`src/rtl/i3c_pkg.sv`:
```
// Shared I3C/HCI types: command attributes, response status, response descriptor
// and the command decoder state encoding.
package i3c_pkg;

  localparam int CmdWroc = 30;
  localparam int CmdToc  = 31;

  typedef enum logic [2:0] {
    RegularTransfer       = 3'b000,
    ImmediateDataTransfer = 3'b001,
    AddressAssignment     = 3'b010,
    ComboTransfer         = 3'b011,
    InternalControl       = 3'b111
  } i3c_cmd_attr_e;

  typedef enum logic [3:0] {
    Success         = 4'h0,
    Crc             = 4'h1,
    Parity          = 4'h2,
    Frame           = 4'h3,
    AddrHeader      = 4'h4,
    Nack            = 4'h5,
    Ovl             = 4'h6,
    I3cShortReadErr = 4'h7,
    HcAborted       = 4'h8,
    I2cWrDataNack   = 4'h9,
    NotSupported    = 4'hA
  } i3c_resp_err_status_e;

  typedef struct packed {
    i3c_resp_err_status_e err_status;
    logic [3:0]           tid;
    logic [7:0]           rsvd;
    logic [15:0]          data_length;
  } i3c_response_desc_t;

  typedef enum logic [2:0] {
    DecIdle,
    DecFetchDw1,
    DecDispatch,
    DecWaitDone,
    DecRespond
  } hci_cmd_dec_state_e;

  function automatic logic attr_supported(input logic [2:0] attr);
    return i3c_cmd_attr_e'(attr) inside {RegularTransfer, ImmediateDataTransfer, AddressAssignment};
  endfunction

endpackage

```
`src/rtl/hci_cmd_decoder_if.sv`:
```
// Command queue, flow-FSM dispatch, response queue and halt control bundle.
// Suffixes are from the decoder's point of view.
interface hci_cmd_decoder_if;
  logic        cmd_queue_rvalid_i;
  logic        cmd_queue_rready_o;
  logic [31:0] cmd_queue_rdata_i;
  logic        xfer_valid_o;
  logic        xfer_ready_i;
  logic [63:0] xfer_desc_o;
  logic [2:0]  xfer_attr_o;
  logic        xfer_done_i;
  logic [3:0]  xfer_err_i;
  logic [15:0] xfer_len_i;
  logic        abort_o;
  logic        resp_queue_wvalid_o;
  logic        resp_queue_wready_i;
  logic [31:0] resp_queue_wdata_o;
  logic        halted_o;
  logic        resume_i;

  modport slave (
    input  cmd_queue_rvalid_i, cmd_queue_rdata_i, xfer_ready_i, xfer_done_i,
           xfer_err_i, xfer_len_i, resp_queue_wready_i, resume_i,
    output cmd_queue_rready_o, xfer_valid_o, xfer_desc_o, xfer_attr_o, abort_o,
           resp_queue_wvalid_o, resp_queue_wdata_o, halted_o
  );

  modport master (
    output cmd_queue_rvalid_i, cmd_queue_rdata_i, xfer_ready_i, xfer_done_i,
           xfer_err_i, xfer_len_i, resp_queue_wready_i, resume_i,
    input  cmd_queue_rready_o, xfer_valid_o, xfer_desc_o, xfer_attr_o, abort_o,
           resp_queue_wvalid_o, resp_queue_wdata_o, halted_o
  );
endinterface

```
`src/rtl/hci_xfer_watchdog.sv`:
```
// Per-transfer completion counter; tc_o fires in the cycle the count would reach Cycles.
// Cycles == 0 never fires.
module hci_xfer_watchdog #(
  parameter int unsigned Cycles = 65535,
  parameter int unsigned W      = 16
) (
  input  logic clk_i,
  input  logic rst_ni,
  input  logic clr_i,
  input  logic en_i,
  output logic tc_o
);
  localparam int unsigned CW = (W < 1) ? 1 : W;

  logic [CW-1:0] cnt_q;

  always_ff @(posedge clk_i) begin
    if (!rst_ni || clr_i) cnt_q <= '0;
    else if (en_i)        cnt_q <= cnt_q + 1'b1;
  end

  assign tc_o = (Cycles != 0) && en_i && (cnt_q == CW'(Cycles - 1));
endmodule

```
`src/rtl/hci_cmd_decoder.sv`:
```
// Pops two-DWORD HCI command descriptors, dispatches supported ones to the flow FSM,
// and writes a response descriptor; halts on error until resumed.
module hci_cmd_decoder import i3c_pkg::*; #(
  parameter int unsigned TimeoutCycles = 65535,
  parameter int unsigned TimeoutW      = $clog2(TimeoutCycles + 1)
) (
  input logic               clk_i,
  input logic               rst_ni,
  hci_cmd_decoder_if.slave  bus
);
  hci_cmd_dec_state_e state_q, state_d;
  logic [63:0]        desc_q, desc_d;
  logic [2:0]         attr_q, attr_d;
  logic               xvalid_q, xvalid_d;
  logic               abort_q, abort_d;
  logic               wvalid_q, wvalid_d;
  logic               halted_q, halted_d;
  i3c_response_desc_t resp_q, resp_d;
  logic               rready, pop, wd_clr, wd_en, wd_tc;

  hci_xfer_watchdog #(.Cycles(TimeoutCycles), .W(TimeoutW)) u_wd (
    .clk_i, .rst_ni, .clr_i(wd_clr), .en_i(wd_en), .tc_o(wd_tc)
  );

  // Only the pop strobe is combinational; it must be low while reset is held.
  always_comb begin
    rready = 1'b0;
    if (rst_ni) begin
      if (state_q == DecIdle)          rready = !halted_q;
      else if (state_q == DecFetchDw1) rready = 1'b1;
    end
  end
  assign pop = rready && bus.cmd_queue_rvalid_i;

  always_comb begin
    state_d  = state_q;
    desc_d   = desc_q;
    attr_d   = attr_q;
    xvalid_d = xvalid_q;
    abort_d  = 1'b0;
    wvalid_d = wvalid_q;
    resp_d   = resp_q;
    halted_d = bus.resume_i ? 1'b0 : halted_q;
    wd_clr   = 1'b0;
    wd_en    = 1'b0;
    case (state_q)
      DecIdle: if (pop) begin
        desc_d[31:0] = bus.cmd_queue_rdata_i;
        state_d      = DecFetchDw1;
      end
      DecFetchDw1: if (pop) begin
        desc_d[63:32] = bus.cmd_queue_rdata_i;
        attr_d        = desc_q[2:0];
        if (attr_supported(desc_q[2:0])) begin
          xvalid_d = 1'b1;
          state_d  = DecDispatch;
        end else begin
          resp_d   = '{err_status: NotSupported, tid: desc_q[6:3], rsvd: 8'h00, data_length: 16'h0};
          wvalid_d = 1'b1;
          state_d  = DecRespond;
        end
      end
      DecDispatch: if (bus.xfer_ready_i) begin
        xvalid_d = 1'b0;
        wd_clr   = 1'b1;
        state_d  = DecWaitDone;
      end
      DecWaitDone: begin
        wd_en = 1'b1;
        // A completion landing on the terminal cycle beats the abort.
        if (bus.xfer_done_i) begin
          resp_d   = '{err_status: i3c_resp_err_status_e'(bus.xfer_err_i), tid: desc_q[6:3],
                       rsvd: 8'h00, data_length: bus.xfer_len_i};
          wvalid_d = desc_q[CmdWroc] || (bus.xfer_err_i != 4'(Success));
          state_d  = DecRespond;
        end else if (wd_tc) begin
          abort_d  = 1'b1;
          resp_d   = '{err_status: HcAborted, tid: desc_q[6:3], rsvd: 8'h00, data_length: 16'h0};
          wvalid_d = 1'b1;
          state_d  = DecRespond;
        end
      end
      DecRespond: begin
        if (!wvalid_q) state_d = DecIdle;
        else if (bus.resp_queue_wready_i) begin
          wvalid_d = 1'b0;
          state_d  = DecIdle;
          // Setting the halt overrides a coincident resume.
          if (resp_q.err_status != Success) halted_d = 1'b1;
        end
      end
      default: state_d = DecIdle;
    endcase
  end

  always_ff @(posedge clk_i) begin
    if (!rst_ni) begin
      state_q  <= DecIdle;
      desc_q   <= '0;
      attr_q   <= '0;
      xvalid_q <= 1'b0;
      abort_q  <= 1'b0;
      wvalid_q <= 1'b0;
      halted_q <= 1'b0;
      resp_q   <= '0;
    end else begin
      state_q  <= state_d;
      desc_q   <= desc_d;
      attr_q   <= attr_d;
      xvalid_q <= xvalid_d;
      abort_q  <= abort_d;
      wvalid_q <= wvalid_d;
      halted_q <= halted_d;
      resp_q   <= resp_d;
    end
  end

  assign bus.cmd_queue_rready_o  = rready;
  assign bus.xfer_valid_o        = xvalid_q;
  assign bus.xfer_desc_o         = desc_q;
  assign bus.xfer_attr_o         = attr_q;
  assign bus.abort_o             = abort_q;
  assign bus.resp_queue_wvalid_o = wvalid_q;
  assign bus.resp_queue_wdata_o  = resp_q;
  assign bus.halted_o            = halted_q;
endmodule

```
`src/flat_wrapper.sv`:
```
// flat-port wrapper written by rule: the top's interface ports become plain ports
module hci_cmd_decoder_flat import i3c_pkg::*;
#(
  parameter int unsigned TimeoutCycles = 65535,
  parameter int unsigned TimeoutW      = $clog2(TimeoutCycles + 1)
)
  (clk_i, rst_ni, bus_cmd_queue_rvalid_i, bus_cmd_queue_rdata_i, bus_xfer_ready_i, bus_xfer_done_i, bus_xfer_err_i, bus_xfer_len_i, bus_resp_queue_wready_i, bus_resume_i, bus_cmd_queue_rready_o, bus_xfer_valid_o, bus_xfer_desc_o, bus_xfer_attr_o, bus_abort_o, bus_resp_queue_wvalid_o, bus_resp_queue_wdata_o, bus_halted_o);
  hci_cmd_decoder_if bus_i ();
  input logic clk_i;
  input logic rst_ni;
  input wire logic [$bits(bus_i.cmd_queue_rvalid_i)-1:0] bus_cmd_queue_rvalid_i;
  input wire logic [$bits(bus_i.cmd_queue_rdata_i)-1:0] bus_cmd_queue_rdata_i;
  input wire logic [$bits(bus_i.xfer_ready_i)-1:0] bus_xfer_ready_i;
  input wire logic [$bits(bus_i.xfer_done_i)-1:0] bus_xfer_done_i;
  input wire logic [$bits(bus_i.xfer_err_i)-1:0] bus_xfer_err_i;
  input wire logic [$bits(bus_i.xfer_len_i)-1:0] bus_xfer_len_i;
  input wire logic [$bits(bus_i.resp_queue_wready_i)-1:0] bus_resp_queue_wready_i;
  input wire logic [$bits(bus_i.resume_i)-1:0] bus_resume_i;
  output wire logic [$bits(bus_i.cmd_queue_rready_o)-1:0] bus_cmd_queue_rready_o;
  output wire logic [$bits(bus_i.xfer_valid_o)-1:0] bus_xfer_valid_o;
  output wire logic [$bits(bus_i.xfer_desc_o)-1:0] bus_xfer_desc_o;
  output wire logic [$bits(bus_i.xfer_attr_o)-1:0] bus_xfer_attr_o;
  output wire logic [$bits(bus_i.abort_o)-1:0] bus_abort_o;
  output wire logic [$bits(bus_i.resp_queue_wvalid_o)-1:0] bus_resp_queue_wvalid_o;
  output wire logic [$bits(bus_i.resp_queue_wdata_o)-1:0] bus_resp_queue_wdata_o;
  output wire logic [$bits(bus_i.halted_o)-1:0] bus_halted_o;
  assign bus_i.cmd_queue_rvalid_i = bus_cmd_queue_rvalid_i;
  assign bus_i.cmd_queue_rdata_i = bus_cmd_queue_rdata_i;
  assign bus_i.xfer_ready_i = bus_xfer_ready_i;
  assign bus_i.xfer_done_i = bus_xfer_done_i;
  assign bus_i.xfer_err_i = bus_xfer_err_i;
  assign bus_i.xfer_len_i = bus_xfer_len_i;
  assign bus_i.resp_queue_wready_i = bus_resp_queue_wready_i;
  assign bus_i.resume_i = bus_resume_i;
  assign bus_cmd_queue_rready_o = bus_i.cmd_queue_rready_o;
  assign bus_xfer_valid_o = bus_i.xfer_valid_o;
  assign bus_xfer_desc_o = bus_i.xfer_desc_o;
  assign bus_xfer_attr_o = bus_i.xfer_attr_o;
  assign bus_abort_o = bus_i.abort_o;
  assign bus_resp_queue_wvalid_o = bus_i.resp_queue_wvalid_o;
  assign bus_resp_queue_wdata_o = bus_i.resp_queue_wdata_o;
  assign bus_halted_o = bus_i.halted_o;
  hci_cmd_decoder #(.TimeoutCycles(TimeoutCycles), .TimeoutW(TimeoutW)) u_core (.clk_i(clk_i), .rst_ni(rst_ni), .bus(bus_i));
endmodule
```
`config.mk`:
```
export PLATFORM = asap7
export DESIGN_NAME = hci_cmd_decoder_flat
export DESIGN_NICKNAME = d
export VERILOG_FILES = /design/src/rtl/i3c_pkg.sv /design/src/rtl/hci_cmd_decoder_if.sv /design/src/rtl/hci_xfer_watchdog.sv /design/src/rtl/hci_cmd_decoder.sv /design/src/flat_wrapper.sv
export SDC_FILE = /design/constraint.sdc
export NUM_CORES = 1
export LEC_CHECK = 0
export BUFFER_PORTS_ARGS = -buffer_cell BUFx4_ASAP7_75t_R
export CORE_AREA = 0.5 0.5 17.5 17.7
export CORNER = BC
export DETAILED_ROUTE_END_ITERATION = 7
export DIE_AREA = 0 0 18 18.2
export GPL_ROUTABILITY_DRIVEN = 0
export GPL_TIMING_DRIVEN = 0
export PLACE_DENSITY_LB_ADDON = 0.2
export SYNTH_ARGS = -nofsm -noshare
export SYNTH_HDL_FRONTEND = slang
export SYNTH_HIERARCHICAL = 1
export SYNTH_MINIMUM_KEEP_SIZE = 0
export SYNTH_SLANG_ARGS = --single-unit
```
`constraint.sdc`:
```
# times in ps, capacitances in fF
create_clock -name clk_i -period 590 [get_ports clk_i]
set_input_delay 59 -clock clk_i [delete_from_list [all_inputs] [get_ports clk_i]]
set_output_delay 59 -clock clk_i [all_outputs]
set_load 0.5 [all_outputs]
```
==> results of run 1 <==
registers in the layout, summed over array words and instances, names as in the netlist:
name and cells:
u_core/bus.xfer_desc_o 64, u_core/bus.resp_queue_wdata_o 24, u_core/u_wd/cnt_q 16, u_core/bus.xfer_attr_o 3, u_core/state_q 3, u_core/bus.abort_o 1
u_core/bus.halted_o 1, u_core/bus.resp_queue_wvalid_o 1, u_core/bus.xfer_valid_o 1
cell usage after synthesis, drive strengths merged:
| cell | n | area share [%] |
|---|---|---|
| NOR3 | 1 | 0.21 |
| OAI22 | 1 | 0.19 |
| BUF | 52 | 5.7 |
| OA21 | 23 | 3.1 |
| AO31 | 2 | 0.61 |
| XOR2 | 4 | 0.83 |
| OR5 | 9 | 1.4 |
| OAI21 | 4 | 0.61 |
| OR2 | 4 | 0.57 |
| NAND2 | 71 | 8.1 |
| AND2 | 27 | 3.2 |
| AND3 | 14 | 1.6 |
| AOI211 | 7 | 1.6 |
| OR4 | 11 | 1.5 |
| AND4 | 5 | 0.68 |
| AOI221 | 1 | 0.27 |
| DFFHQN | 114 | 43 |
| OA31 | 22 | 6.3 |
| TIELO | 1 | 0.057 |
| OR3 | 12 | 1.4 |
| XNOR2 | 1 | 0.23 |
| INV | 113 | 6.4 |
| OA211 | 75 | 11 |
| NOR2 | 5 | 0.57 |
| AO21 | 3 | 0.34 |
per-layer routing:
layer / global-route usage, % / share of wire, % / vias to the layer above
M4: 4.04 / 9.8 / 74
M7: 0 / 0 / -
M2: 15.9 / 44 / 2979
M1: - / - / 2275
M3: 12.8 / 44 / 314
M5: 1.85 / 2.8 / 0
M6: 0 / 0 / 0
where the power goes:
group,internal (uW),leakage (uW),total (uW),switching [uW]
logic,78.3,0.0452,134,55.8
clock network,302,0.00635,443,141
registers,320,0.0187,333,12.7
total,700,0.0703,910,210
layout make-up:
type                       instances  share of cell area, %
sequential                       114                   32.2
tie                                8                  0.339
tap                              126                   3.56
clock buffer                      27                   5.98
inverter                         113                   4.80
clock inverter                     5                  0.466
buffer                            52                   4.25
timing repair buffer             154                   15.2
multi-input combinational        302                   33.2
through the flow:
| stage | hold slack (ps) | util [%] | power (uW) | setup WS [ps] |
|---|---|---|---|---|
| after global routing | 15.6 | 35.8 | 933 | 278 |
| after floorplan | 42.9 | - | 421 | 315 |
| after global placement | 44.6 | 33.5 | 477 | 291 |
| after CTS | 18.8 | 35.8 | 916 | 291 |
| after detailed placement | 44.8 | 33.5 | 477 | 290 |
| final | 20.5 | 35.8 | 910 | 289 |
cells by family (layout without fill, tap and decap cells):
logic type,Yosys count,in the layout,synth area share (%)
simple gates,159,159,19.2
flops,114,114,43.2
xor+xnor,5,5,1.06
compound gates,138,138,24.3
buf+inv,165,351,12.2
other cells,1,8,0.0569
worst max-delay path: cells and delay by family (launching register included):
kind	cells	cell delay (ps)
compound gates	2	32
simple gates	4	102
flops	1	37
buf+inv	7	110
how the worst min path moves through the flow:
| stage | endpoint | slack [ps] | cells past startpoint |
|---|---|---|---|
| after floorplan | u_core/bus.resp_queue_wdata_o[24]$_SDFFE_PN0P_ | 43 | 1 |
| after global routing | u_core/bus.halted_o$_SDFF_PN0_ | 16 | 3 |
| after global placement | u_core/bus.resp_queue_wdata_o[27]$_SDFFE_PN0P_ | 45 | 1 |
| final | u_core/bus.halted_o$_SDFF_PN0_ | 20 | 3 |
| after detailed placement | u_core/bus.resp_queue_wdata_o[27]$_SDFFE_PN0P_ | 45 | 1 |
| after CTS | u_core/bus.halted_o$_SDFF_PN0_ | 19 | 3 |
==> flow_summary.json, run 1 <==
{
  "top_level_i_o_count": 163,
  "yosys_register_bits": 114,
  "reg2regPathDepth": 13,
  "floorplan.core_area_um2": 288,
  "cts.path.max_buffers": 2,
  "area_of_combinational_cells_with_multiple_inputs_um2": 34.2,
  "combined_flip_flop_and_latch_cell_area_um2": 33.2,
  "worst_r2r_endpoint": "u_core/bus.resp_queue_wdata_o[24]$_SDFFE_PN0P_",
  "placementRows": 63,
  "final_cell_area_um2": 103,
  "min-delay-path-class": "in -> reg",
  "max_cap_violations": 0,
  "route.antenna.remaining_nets": 0,
  "die-width_um": 18,
  "timing.critical_path.cells": "BUFx6f, INVx1, AND3x1, INVx1, OR3x1, OR4x1, INVx1, INVx1, AND4x1, BUFx3, BUFx3, OA31x2, AOI211x1",
  "synth_cell_types": 33,
  "worstPathMaxFanout": 10,
  "power.ir.vdd_worst_mv": 2.68,
  "cts_post_setup_buffers_inserted": 0,
  "finalNetCount": 821,
  "gr-total-overflow": 0,
  "first_global_vias": 5312,
  "timing.critical_path.to_type": "flop",
  "grt_pass1_wl_mm": 2.82,
  "cts.clk_slew.worst_paths_ps": 11,
  "hold_path_startpoint": "bus_resume_i",
  "numClockSinks": 114,
  "fmax_mhz": 3320,
  "timing.critical_path.from_type": "flop",
  "drv_slew": 0,
  "layout.cells.most_common": "BUFx4",
  "syn2layout_area_growth_pct": 34.3,
  "drc": 0,
  "final_hold_violation_count": 0,
  "globalRouteTotalUtil_pct": 7.01,
  "syn-instance-count": 582,
  "insertion_delay_to_the_later_sink_of_the_worst_skew_pair_ps": 62,
  "vias_per_cell": 6.26,
  "vias": 5642,
  "post_route_cells_drive_above_1_share_pct": 51.6,
  "critPathRequiredTime_ps": 638,
  "cts_tree": "built",
  "pin_count_of_the_biggest_net_entering_global_routing": 17,
  "drt_iter0_markers": 77,
  "setup_total_negative_slack_ps": 0,
  "power-per-cell-area_mw_per_mm2": 8820,
  "fillerInstances": 1386,
  "crit_path_start": "u_core/state_q[1]$_SDFFE_PN0P_",
  "hpwl_mm": 1.35,
  "period_needed_ps": 301,
  "cts_root_buf": "BUFx4",
  "drtPass1Iterations": 4,
  "cp_common_cell": "INVx1",
  "post-route-period-util_pct": 51.0,
  "critical_path.reg2reg.startpoint": "u_core/state_q[1]$_SDFFE_PN0P_",
  "route.final.wire_length_mm": 1.85,
  "yosysSeqAreaShare_pct": 43.2,
  "max_slew.worst_pin.slew_ps": 50.0,
  "syn_avg_cell_area_um2": 0.132,
  "slowest_delay_ps": 37,
  "leakage_uw": 0.0703,
  "run_status": "complete, no violations",
  "finalNonFillerCells": 901,
  "report.final.setup_viol": 0,
  "finClkSkew_ps": 3.70,
  "wl_m3_um": 811,
  "rsz0062_at_grt": "false",
  "leading_cell_types_in_the_layout_fill_and_taps_excluded": "BUFx4, DFFHQNx1, INVx1, OA211x2, NAND2x1",
  "cts.htree.levels": 4,
  "timing.critical_path.slowest_stage_cell": "DFFHQNx1",
  "placed_area_um2": 96.6,
  "slew-limit-headroom_pct": 84.4,
  "n_antenna_cell": 0,
  "path_class": "reg -> reg",
  "avgRoutedWirePerCell_um": 2.06,
  "place_inst": 869,
  "netlist_area_um2": 76.9,
  "floorplan.die.height_um": 18.2,
  "starting_density_pct": 26.7,
  "reg2reg_setup_slack_ps": 289,
  "m4_wirelength_um": 181,
  "setup.worst_path.end": "u_core/bus.resp_queue_wdata_o[24]$_SDFFE_PN0P_",
  "numCtsBuffers": 17,
  "yosys_warnings": 34,
  "route.layer.m2.wl_um": 806,
  "design.die.area_um2": 328,
  "buffers_on_ports": 154,
  "cts_resized": 0,
  "hold_buffers": 0,
  "cp_data_arrival_time_ps": 349
}
Power figures use the tool's default switching activity.
==> run 2: changes to the inputs <==
--- a/config.mk
+++ b/config.mk
@@ -5,11 +5,12 @@
 export SDC_FILE = /design/constraint.sdc
 export NUM_CORES = 1
 export LEC_CHECK = 0
+export ABC_AREA = 1
 export BUFFER_PORTS_ARGS = -buffer_cell BUFx4_ASAP7_75t_R
-export CORE_AREA = 0.5 0.5 17.5 17.7
+export CORE_AREA = 0.5 0.5 17.7 17.9
 export CORNER = BC
 export DETAILED_ROUTE_END_ITERATION = 7
-export DIE_AREA = 0 0 18 18.2
+export DIE_AREA = 0 0 18.2 18.4
 export GPL_ROUTABILITY_DRIVEN = 0
 export GPL_TIMING_DRIVEN = 0
 export PLACE_DENSITY_LB_ADDON = 0.2
==> constraint.sdc (replaced) <==
# times in ps, capacitances in fF
create_clock -name clk_i -period 260 [get_ports clk_i]
set_input_delay 26 -clock clk_i [delete_from_list [all_inputs] [get_ports clk_i]]
set_output_delay 26 -clock clk_i [all_outputs]
set_load 0.5 [all_outputs]
==> flow_summary.json, run 2 <==
{
  "p_total_uw": 1950,
  "hpwl_mm": 1.31,
  "max_slew.worst_pin.slew_ps": 56.4,
  "synth_top_cell_area_share_pct": 42.5,
  "wl_m3_um": 824,
  "grt_pass1_wl_mm": 2.83,
  "power_report.internal_total_uw": 1440,
  "cts.htree.levels": 4,
  "place_inst": 906,
  "power.ir.vdd_worst_mv": 5.06,
  "path_class": "reg -> reg",
  "cts.clk_slew.worst_paths_ps": 12,
  "n_antenna_cell": 0,
  "max_cap_violations": 0,
  "first_global_vias": 5924,
  "reg2reg_setup_slack_ps": 8,
  "critical_path.reg2reg.startpoint": "u_core/state_q[0]$_SDFFE_PN0P_",
  "yosys_register_bits": 114,
  "final_hold_violation_count": 0,
  "fmax_mhz": 3970,
  "finalNetCount": 972,
  "top_level_i_o_count": 163,
  "cts_tree": "built",
  "insertion_delay_to_the_later_sink_of_the_worst_skew_pair_ps": 63,
  "cts_resized": 0,
  "drt_iter0_markers": 61,
  "m4_wirelength_um": 100,
  "setup_slack_ps": 8.37,
  "cts_root_buf": "BUFx4",
  "drc": 0,
  "avgRoutedWirePerCell_um": 1.68,
  "timing.critical_path.to_type": "flop",
  "syn-instance-count": 617,
  "cts.path.max_buffers": 2,
  "drv_slew": 0,
  "post-route-period-util_pct": 96.8,
  "worstPathMaxFanout": 10,
  "leading_cell_types_in_the_layout_fill_and_taps_excluded": "BUFx4, BUFx2, INVx1, DFFHQNx1, OA21x2",
  "syn2layout_area_growth_pct": 45.9,
  "starting_density_pct": 26.4,
  "slew-limit-headroom_pct": 82.4,
  "cp_data_arrival_time_ps": 309,
  "async_flop_share_pct": 0,
  "min-delay-path-class": "in -> reg",
  "critPathRequiredTime_ps": 317,
  "power-per-cell-area_mw_per_mm2": 17100,
  "finClkSkew_ps": 3.65,
  "synth_cell_types": 30,
  "buffers_on_ports": 154,
  "placementRows": 64,
  "rsz0062_at_grt": "true",
  "route.layer.m2.wl_um": 755,
  "largest_register_ff_count": 64,
  "route.antenna.remaining_nets": 0,
  "report.final.setup_viol": 0,
  "sequential_share_of_power_pct": 37.7,
  "worst_r2r_endpoint": "u_core/bus.resp_queue_wdata_o[8]$_SDFFE_PN0P_",
  "synth.largest_area_cell": "DFFHQNx1",
  "finalNonFillerCells": 1054,
  "die-width_um": 18.2,
  "yosys_warnings": 34,
  "synth_area_leaders": "DFFHQNx1, OA21x2, AOI21x1",
  "floorplan.core_area_um2": 296,
  "synth_flop_cell": "DFFHQNx1",
  "floorplan.die.height_um": 18.4,
  "p_switching_uw": 516,
  "timing.critical_path.from_type": "flop",
  "numClockSinks": 114,
  "vias": 5897,
  "hold-path-endpoint": "u_core/bus.resp_queue_wdata_o[31]$_SDFFE_PN0P_",
  "design.die.area_um2": 335,
  "swShare_pct": 26.5,
  "vias_per_cell": 5.59,
  "reg2regPathDepth": 15,
  "period_needed_ps": 252,
  "pin_count_of_the_biggest_net_entering_global_routing": 17,
  "placed_area_um2": 98.6,
  "clock_power_share_pct": 45.6,
  "post_synth_top_cells": "INVx1, DFFHQNx1, OA21x2",
  "run_status": "complete, no violations",
  "holdPathStages": 5,
  "gr-total-overflow": 0,
  "route.final.wire_length_mm": 1.77,
  "netlist_area_um2": 78.1,
  "leakage_uw": 0.0766,
  "layout.cells.most_common": "BUFx4",
  "yosysSeqAreaShare_pct": 42.5,
  "drtPass1Iterations": 4,
  "numCtsBuffers": 17,
  "globalRouteTotalUtil_pct": 6.73,
  "combinational_cell_fraction_of_total_power_pct": 16.7,
  "hold_path_startpoint": "bus_xfer_err_i[3]",
  "dp_worst_setup_slack_ps": -20.1,
  "slowest_delay_ps": 37,
  "timing.critical_path.cells": "BUFx6f, INVx2, AND3x1, BUFx6f, BUFx12f, NAND2x2, NOR2x2, AND5x2, INVx2, AOI21x1, NAND2x2, BUFx12f, BUFx12f, NAND2x2, AOI21x1",
  "timing.critical_path.slowest_stage_cell": "DFFHQNx1",
  "synth_most_common_cell": "INVx1",
  "syn_avg_cell_area_um2": 0.127,
  "post_route_cells_drive_above_1_share_pct": 54.8,
  "final_cell_area_um2": 114
}
-- run 2: layer usage --
metal	part of all wire [%]	vias up	global-route usage [%]
M4	5.6	109	2.00
M3	47	250	12.9
M2	43	3037	15.2
M7	0	-	0
M5	5.1	0	2.90
M6	0	0	0
M1	-	2501	-
-- run 2: kinds of logic (layout without fill, tap and decap cells) --
logic type             after synthesis  after routing  share of synthesized area (%)
flip-flops                         114            114                           42.5
other                                1              8                         0.0560
AO/OA/AOI/OAI                      194            194                           27.1
buffers and inverters              170            472                           12.6
AND/OR/NAND/NOR                    138            138                           17.7
-- run 2: stage by stage --
stage | TNS (ps) | utilization, % | hold WS [ps]
floorplan | -26.4 | - | 30.9
global placement | -366 | 33.3 | 38.8
detailed placement | -338 | 33.3 | 39.7
CTS | 0 | 38.3 | 0.135
global route | -2.19 | 38.5 | 2.89
finish | 0 | 38.5 | 6.08
-- run 2: power by group through the flow --
| stage | clock (uW) | combinational, uW | sequential (uW) |
|---|---|---|---|
| after floorplan | 0 | 172 | 756 |
| after global placement | 0 | 285 | 758 |
| after detailed placement | 0 | 284 | 758 |
| after CTS | 900 | 322 | 737 |
| after global routing | 925 | 343 | 738 |
| final | 889 | 326 | 737 |
-- run 2: critical path: cells and delay by family (launching register included) --
family                 cells  cell delay (ps)
and+or+nand+nor            6               86
buffers and inverters      7               93
DFF                        1               37
AOI/OAI and AO/OA          2               21
-- run 2: layout make-up --
class                   count  area, um^2
clock inverters            12        2.32
multi-input cells         332        35.5
repair buffers            270        24.3
inverters                 123        5.51
fillers                  1479         182
flip-flops and latches    114        33.3
tie cells                   8       0.350
plain buffers              47        4.46
clock buffers              20        4.48
well taps                 128        3.73
-- run 2: how the worst max path moves through the flow --
stage,start,end,slack [ps],cells after the start
finish,u_core/state_q[0]$_SDFFE_PN0P_,u_core/bus.resp_queue_wdata_o[8]$_SDFFE_PN0P_,8,15
global placement,u_core/state_q[1]$_SDFFE_PN0P_,u_core/bus.resp_queue_wdata_o[7]$_SDFFE_PN0P_,-20,14
floorplan,u_core/state_q[1]$_SDFFE_PN0P_,u_core/bus.resp_queue_wdata_o[0]$_SDFFE_PN0P_,-3,14
detailed placement,u_core/state_q[1]$_SDFFE_PN0P_,u_core/bus.resp_queue_wdata_o[8]$_SDFFE_PN0P_,-20,14
global route,u_core/state_q[0]$_SDFFE_PN0P_,u_core/bus.resp_queue_wdata_o[7]$_SDFFE_PN0P_,-1,15
CTS,u_core/state_q[0]$_SDFFE_PN0P_,u_core/bus.resp_queue_wdata_o[8]$_SDFFE_PN0P_,1,15
-- run 2: what timing repair did --
action | CTS | global route
setup buffers | 3 | 7
hold buffers | 105 | 1
pin swaps | 2 | 3
setup endpoints to repair | 24 | 21
endpoints found under the hold margin | 85 | 1
==> run 3: changes to the inputs <==
--- a/config.mk
+++ b/config.mk
@@ -5,12 +5,11 @@
 export SDC_FILE = /design/constraint.sdc
 export NUM_CORES = 1
 export LEC_CHECK = 0
-export ABC_AREA = 1
 export BUFFER_PORTS_ARGS = -buffer_cell BUFx4_ASAP7_75t_R
-export CORE_AREA = 0.5 0.5 17.7 17.9
+export CORE_AREA = 0.5 0.5 17.5 17.7
 export CORNER = BC
 export DETAILED_ROUTE_END_ITERATION = 7
-export DIE_AREA = 0 0 18.2 18.4
+export DIE_AREA = 0 0 18 18.2
 export GPL_ROUTABILITY_DRIVEN = 0
 export GPL_TIMING_DRIVEN = 0
 export PLACE_DENSITY_LB_ADDON = 0.2
==> flow_summary.json, run 3 (synthesis results as in run 1) <==
{
  "run_status": "complete, no violations",
  "finClkSkew_ps": 3.93,
  "globalRouteTotalUtil_pct": 7.02,
  "min-delay-path-class": "in -> reg",
  "slew-limit-headroom_pct": 83.7,
  "route.layer.m2.wl_um": 810,
  "design.die.area_um2": 328,
  "fin_worst_hold_slack_ps": 2.77,
  "timing.critical_path.cells": "BUFx6f, INVx2, AND3x4, INVx2, OR3x1, OR4x1, INVx1, INVx1, AND4x1, BUFx6f, BUFx6f, OA31x2, AOI211x1",
  "drt_iter0_markers": 89,
  "dp_worst_setup_slack_ps": -12.0,
  "fmax_mhz": 4020,
  "setup.worst_path.end": "u_core/bus.resp_queue_wdata_o[26]$_SDFFE_PN0P_",
  "route.final.wire_length_mm": 1.88,
  "crit_path_start": "u_core/state_q[0]$_SDFFE_PN0P_",
  "report.final.setup_viol": 0,
  "pin_count_of_the_biggest_net_entering_global_routing": 17,
  "critical_path.reg2reg.startpoint": "u_core/state_q[0]$_SDFFE_PN0P_",
  "top_level_i_o_count": 163,
  "hpwl_mm": 1.34,
  "floorplan.die.height_um": 18.2,
  "worst_r2r_endpoint": "u_core/bus.resp_queue_wdata_o[26]$_SDFFE_PN0P_",
  "route.antenna.remaining_nets": 0,
  "floorplan.core_area_um2": 288,
  "grt_pass1_wl_mm": 2.87,
  "post_route_cells_drive_above_1_share_pct": 56.9,
  "cp_common_cell": "BUFx6f",
  "worst-path-stages": 13,
  "fillerInstances": 1378,
  "timing.critical_path.from_type": "flop",
  "placementRows": 63,
  "cts.path.max_buffers": 2,
  "layout.cells.most_common": "BUFx4",
  "m4_wirelength_um": 154,
  "power-per-cell-area_mw_per_mm2": 17400,
  "wl_m3_um": 866,
  "gr-total-overflow": 0,
  "timing.critical_path.slowest_stage_cell": "DFFHQNx1",
  "reg2regPathDepth": 13,
  "timing.critical_path.to_type": "flop",
  "path_class": "reg -> reg",
  "vias": 5989,
  "worstPathMaxFanout": 9,
  "cts.htree.levels": 4,
  "numClockSinks": 114,
  "slowest_delay_ps": 37,
  "drtPass1Iterations": 4,
  "leakage_uw": 0.0735,
  "avgRoutedWirePerCell_um": 1.90,
  "largest_register_ff_count": 64,
  "max_slew.worst_pin.slew_ps": 52.2,
  "insertion_delay_to_the_later_sink_of_the_worst_skew_pair_ps": 62,
  "finalNetCount": 907,
  "buffers_on_ports": 154,
  "max_cap_violations": 0,
  "critPathRequiredTime_ps": 307,
  "gate_family_responsible_for_the_most_delay_along_the_worst_path": "simple AND/OR/NAND/NOR gates",
  "combined_flip_flop_and_latch_cell_area_um2": 33.3,
  "cts_tree": "built",
  "cts_root_buf": "BUFx4",
  "crit_buf_inv": 7,
  "starting_density_pct": 26.7,
  "period_needed_ps": 249,
  "cts.clk_slew.worst_paths_ps": 12,
  "leading_cell_types_in_the_layout_fill_and_taps_excluded": "BUFx4, BUFx2, DFFHQNx1, INVx1, OA211x2",
  "numCtsBuffers": 17,
  "die-width_um": 18,
  "rsz0062_at_grt": "false",
  "vias_per_cell": 6.07,
  "area_of_combinational_cells_with_multiple_inputs_um2": 34.4,
  "reg2reg_setup_slack_ps": 11,
  "drv_slew": 0,
  "first_global_vias": 5644,
  "power.ir.vdd_worst_mv": 4.71,
  "final_hold_violation_count": 0,
  "drc": 0,
  "n_antenna_cell": 0,
  "post-route-period-util_pct": 95.6,
  "cp_data_arrival_time_ps": 296,
  "maxUsedRoutingLayer": "M5",
  "setup_slack_ps": 11.5,
  "syn2layout_area_growth_pct": 41.7
}
-- run 3: cell count changes in the layout (fill, tap and decap cells not counted), sizes merged, moves of 8 or more --
cell / delta
AOI21: -63
OR5: +9
NAND2: +8
AND2: +14
OA211: +74
NOR2: -34
BUF: -25
OR4: +10
OA31: +22
OA21: -82
OAI21: -12
OR3: +12
-- run 3: cell type report --
cell class	instances	area share, %
Sequential cell	114	30.5
Tap cell	126	3.37
Clock inverter	12	1.45
Timing Repair Buffer	240	20.3
Buffer	52	4.19
Inverter	113	4.58
Tie cell	8	0.321
Multi-Input combinational cell	302	31.5
Clock buffer	20	3.67
-- run 3: timing repair --
item	in CTS	in global routing
hold endpoints to repair	84	34
cloned	2	0
hold buffers	57	21
setup buffers	3	3
resized for setup	6	2
pin swaps	2	3
endpoints found under the setup margin	22	25
-- run 3: routing by layer --
metal	up-vias	global-route usage, %
M7	-	0
M6	0	0
M5	0	1.51
M4	78	3.28
M3	324	13.4
M2	3140	16.2
M1	2447	-
-- run 3: power breakdown --
part / total [uW] / switching (uW) / internal (uW)
Clock: 804 / 343 / 461
Combinational: 335 / 135 / 200
Sequential: 754 / 28.6 / 725
Total: 1890 / 507 / 1390
-- run 3: how the worst min path moves through the flow --
stage	start	endpoint	slack (ps)	cells past startpoint
6_report	bus_cmd_queue_rdata_i[3]	u_core/bus.xfer_desc_o[35]$_SDFFE_PN0P_	3	3
5_1_grt	bus_cmd_queue_rdata_i[3]	u_core/bus.xfer_desc_o[35]$_SDFFE_PN0P_	0.09	3
4_1_cts	bus_cmd_queue_rdata_i[7]	u_core/bus.xfer_desc_o[39]$_SDFFE_PN0P_	0.01	3
3_5_place_dp	u_core/bus.xfer_desc_o[6]$_SDFFE_PN0P_	u_core/bus.resp_queue_wdata_o[27]$_SDFFE_PN0P_	44	1
3_3_place_gp	u_core/bus.xfer_desc_o[6]$_SDFFE_PN0P_	u_core/bus.resp_queue_wdata_o[27]$_SDFFE_PN0P_	44	1
2_1_floorplan	bus_resume_i	u_core/bus.halted_o$_SDFF_PN0_	33	2
-- run 3: metrics by stage --
| stage | TNS [ps] | cell area [um^2] | total power, uW | instances | utilization (%) |
|---|---|---|---|---|---|
| after floorplan | 0 | 77.4 | 956 | 589 | - |
| after global placement | -191 | 96.8 | 1080 | 869 | 33.6 |
| after detailed placement | -203 | 96.8 | 1080 | 869 | 33.6 |
| after CTS | 0 | 107 | 1900 | 963 | 37.1 |
| after global routing | 0 | 109 | 1940 | 987 | 37.8 |
| final | 0 | 109 | 1890 | 987 | 37.8 |
-- run 3: worst register-to-register path, stage delays in order, from the launching register on --
cell      delay [ps]
DFFHQNx1          37
BUFx6f            15
INVx2             10
AND3x4            24
INVx2              8
OR3x1             22
OR4x1             26
INVx1              9
INVx1              6
AND4x1            14
BUFx6f            16
BUFx6f            18
OA31x2            19
AOI211x1          10
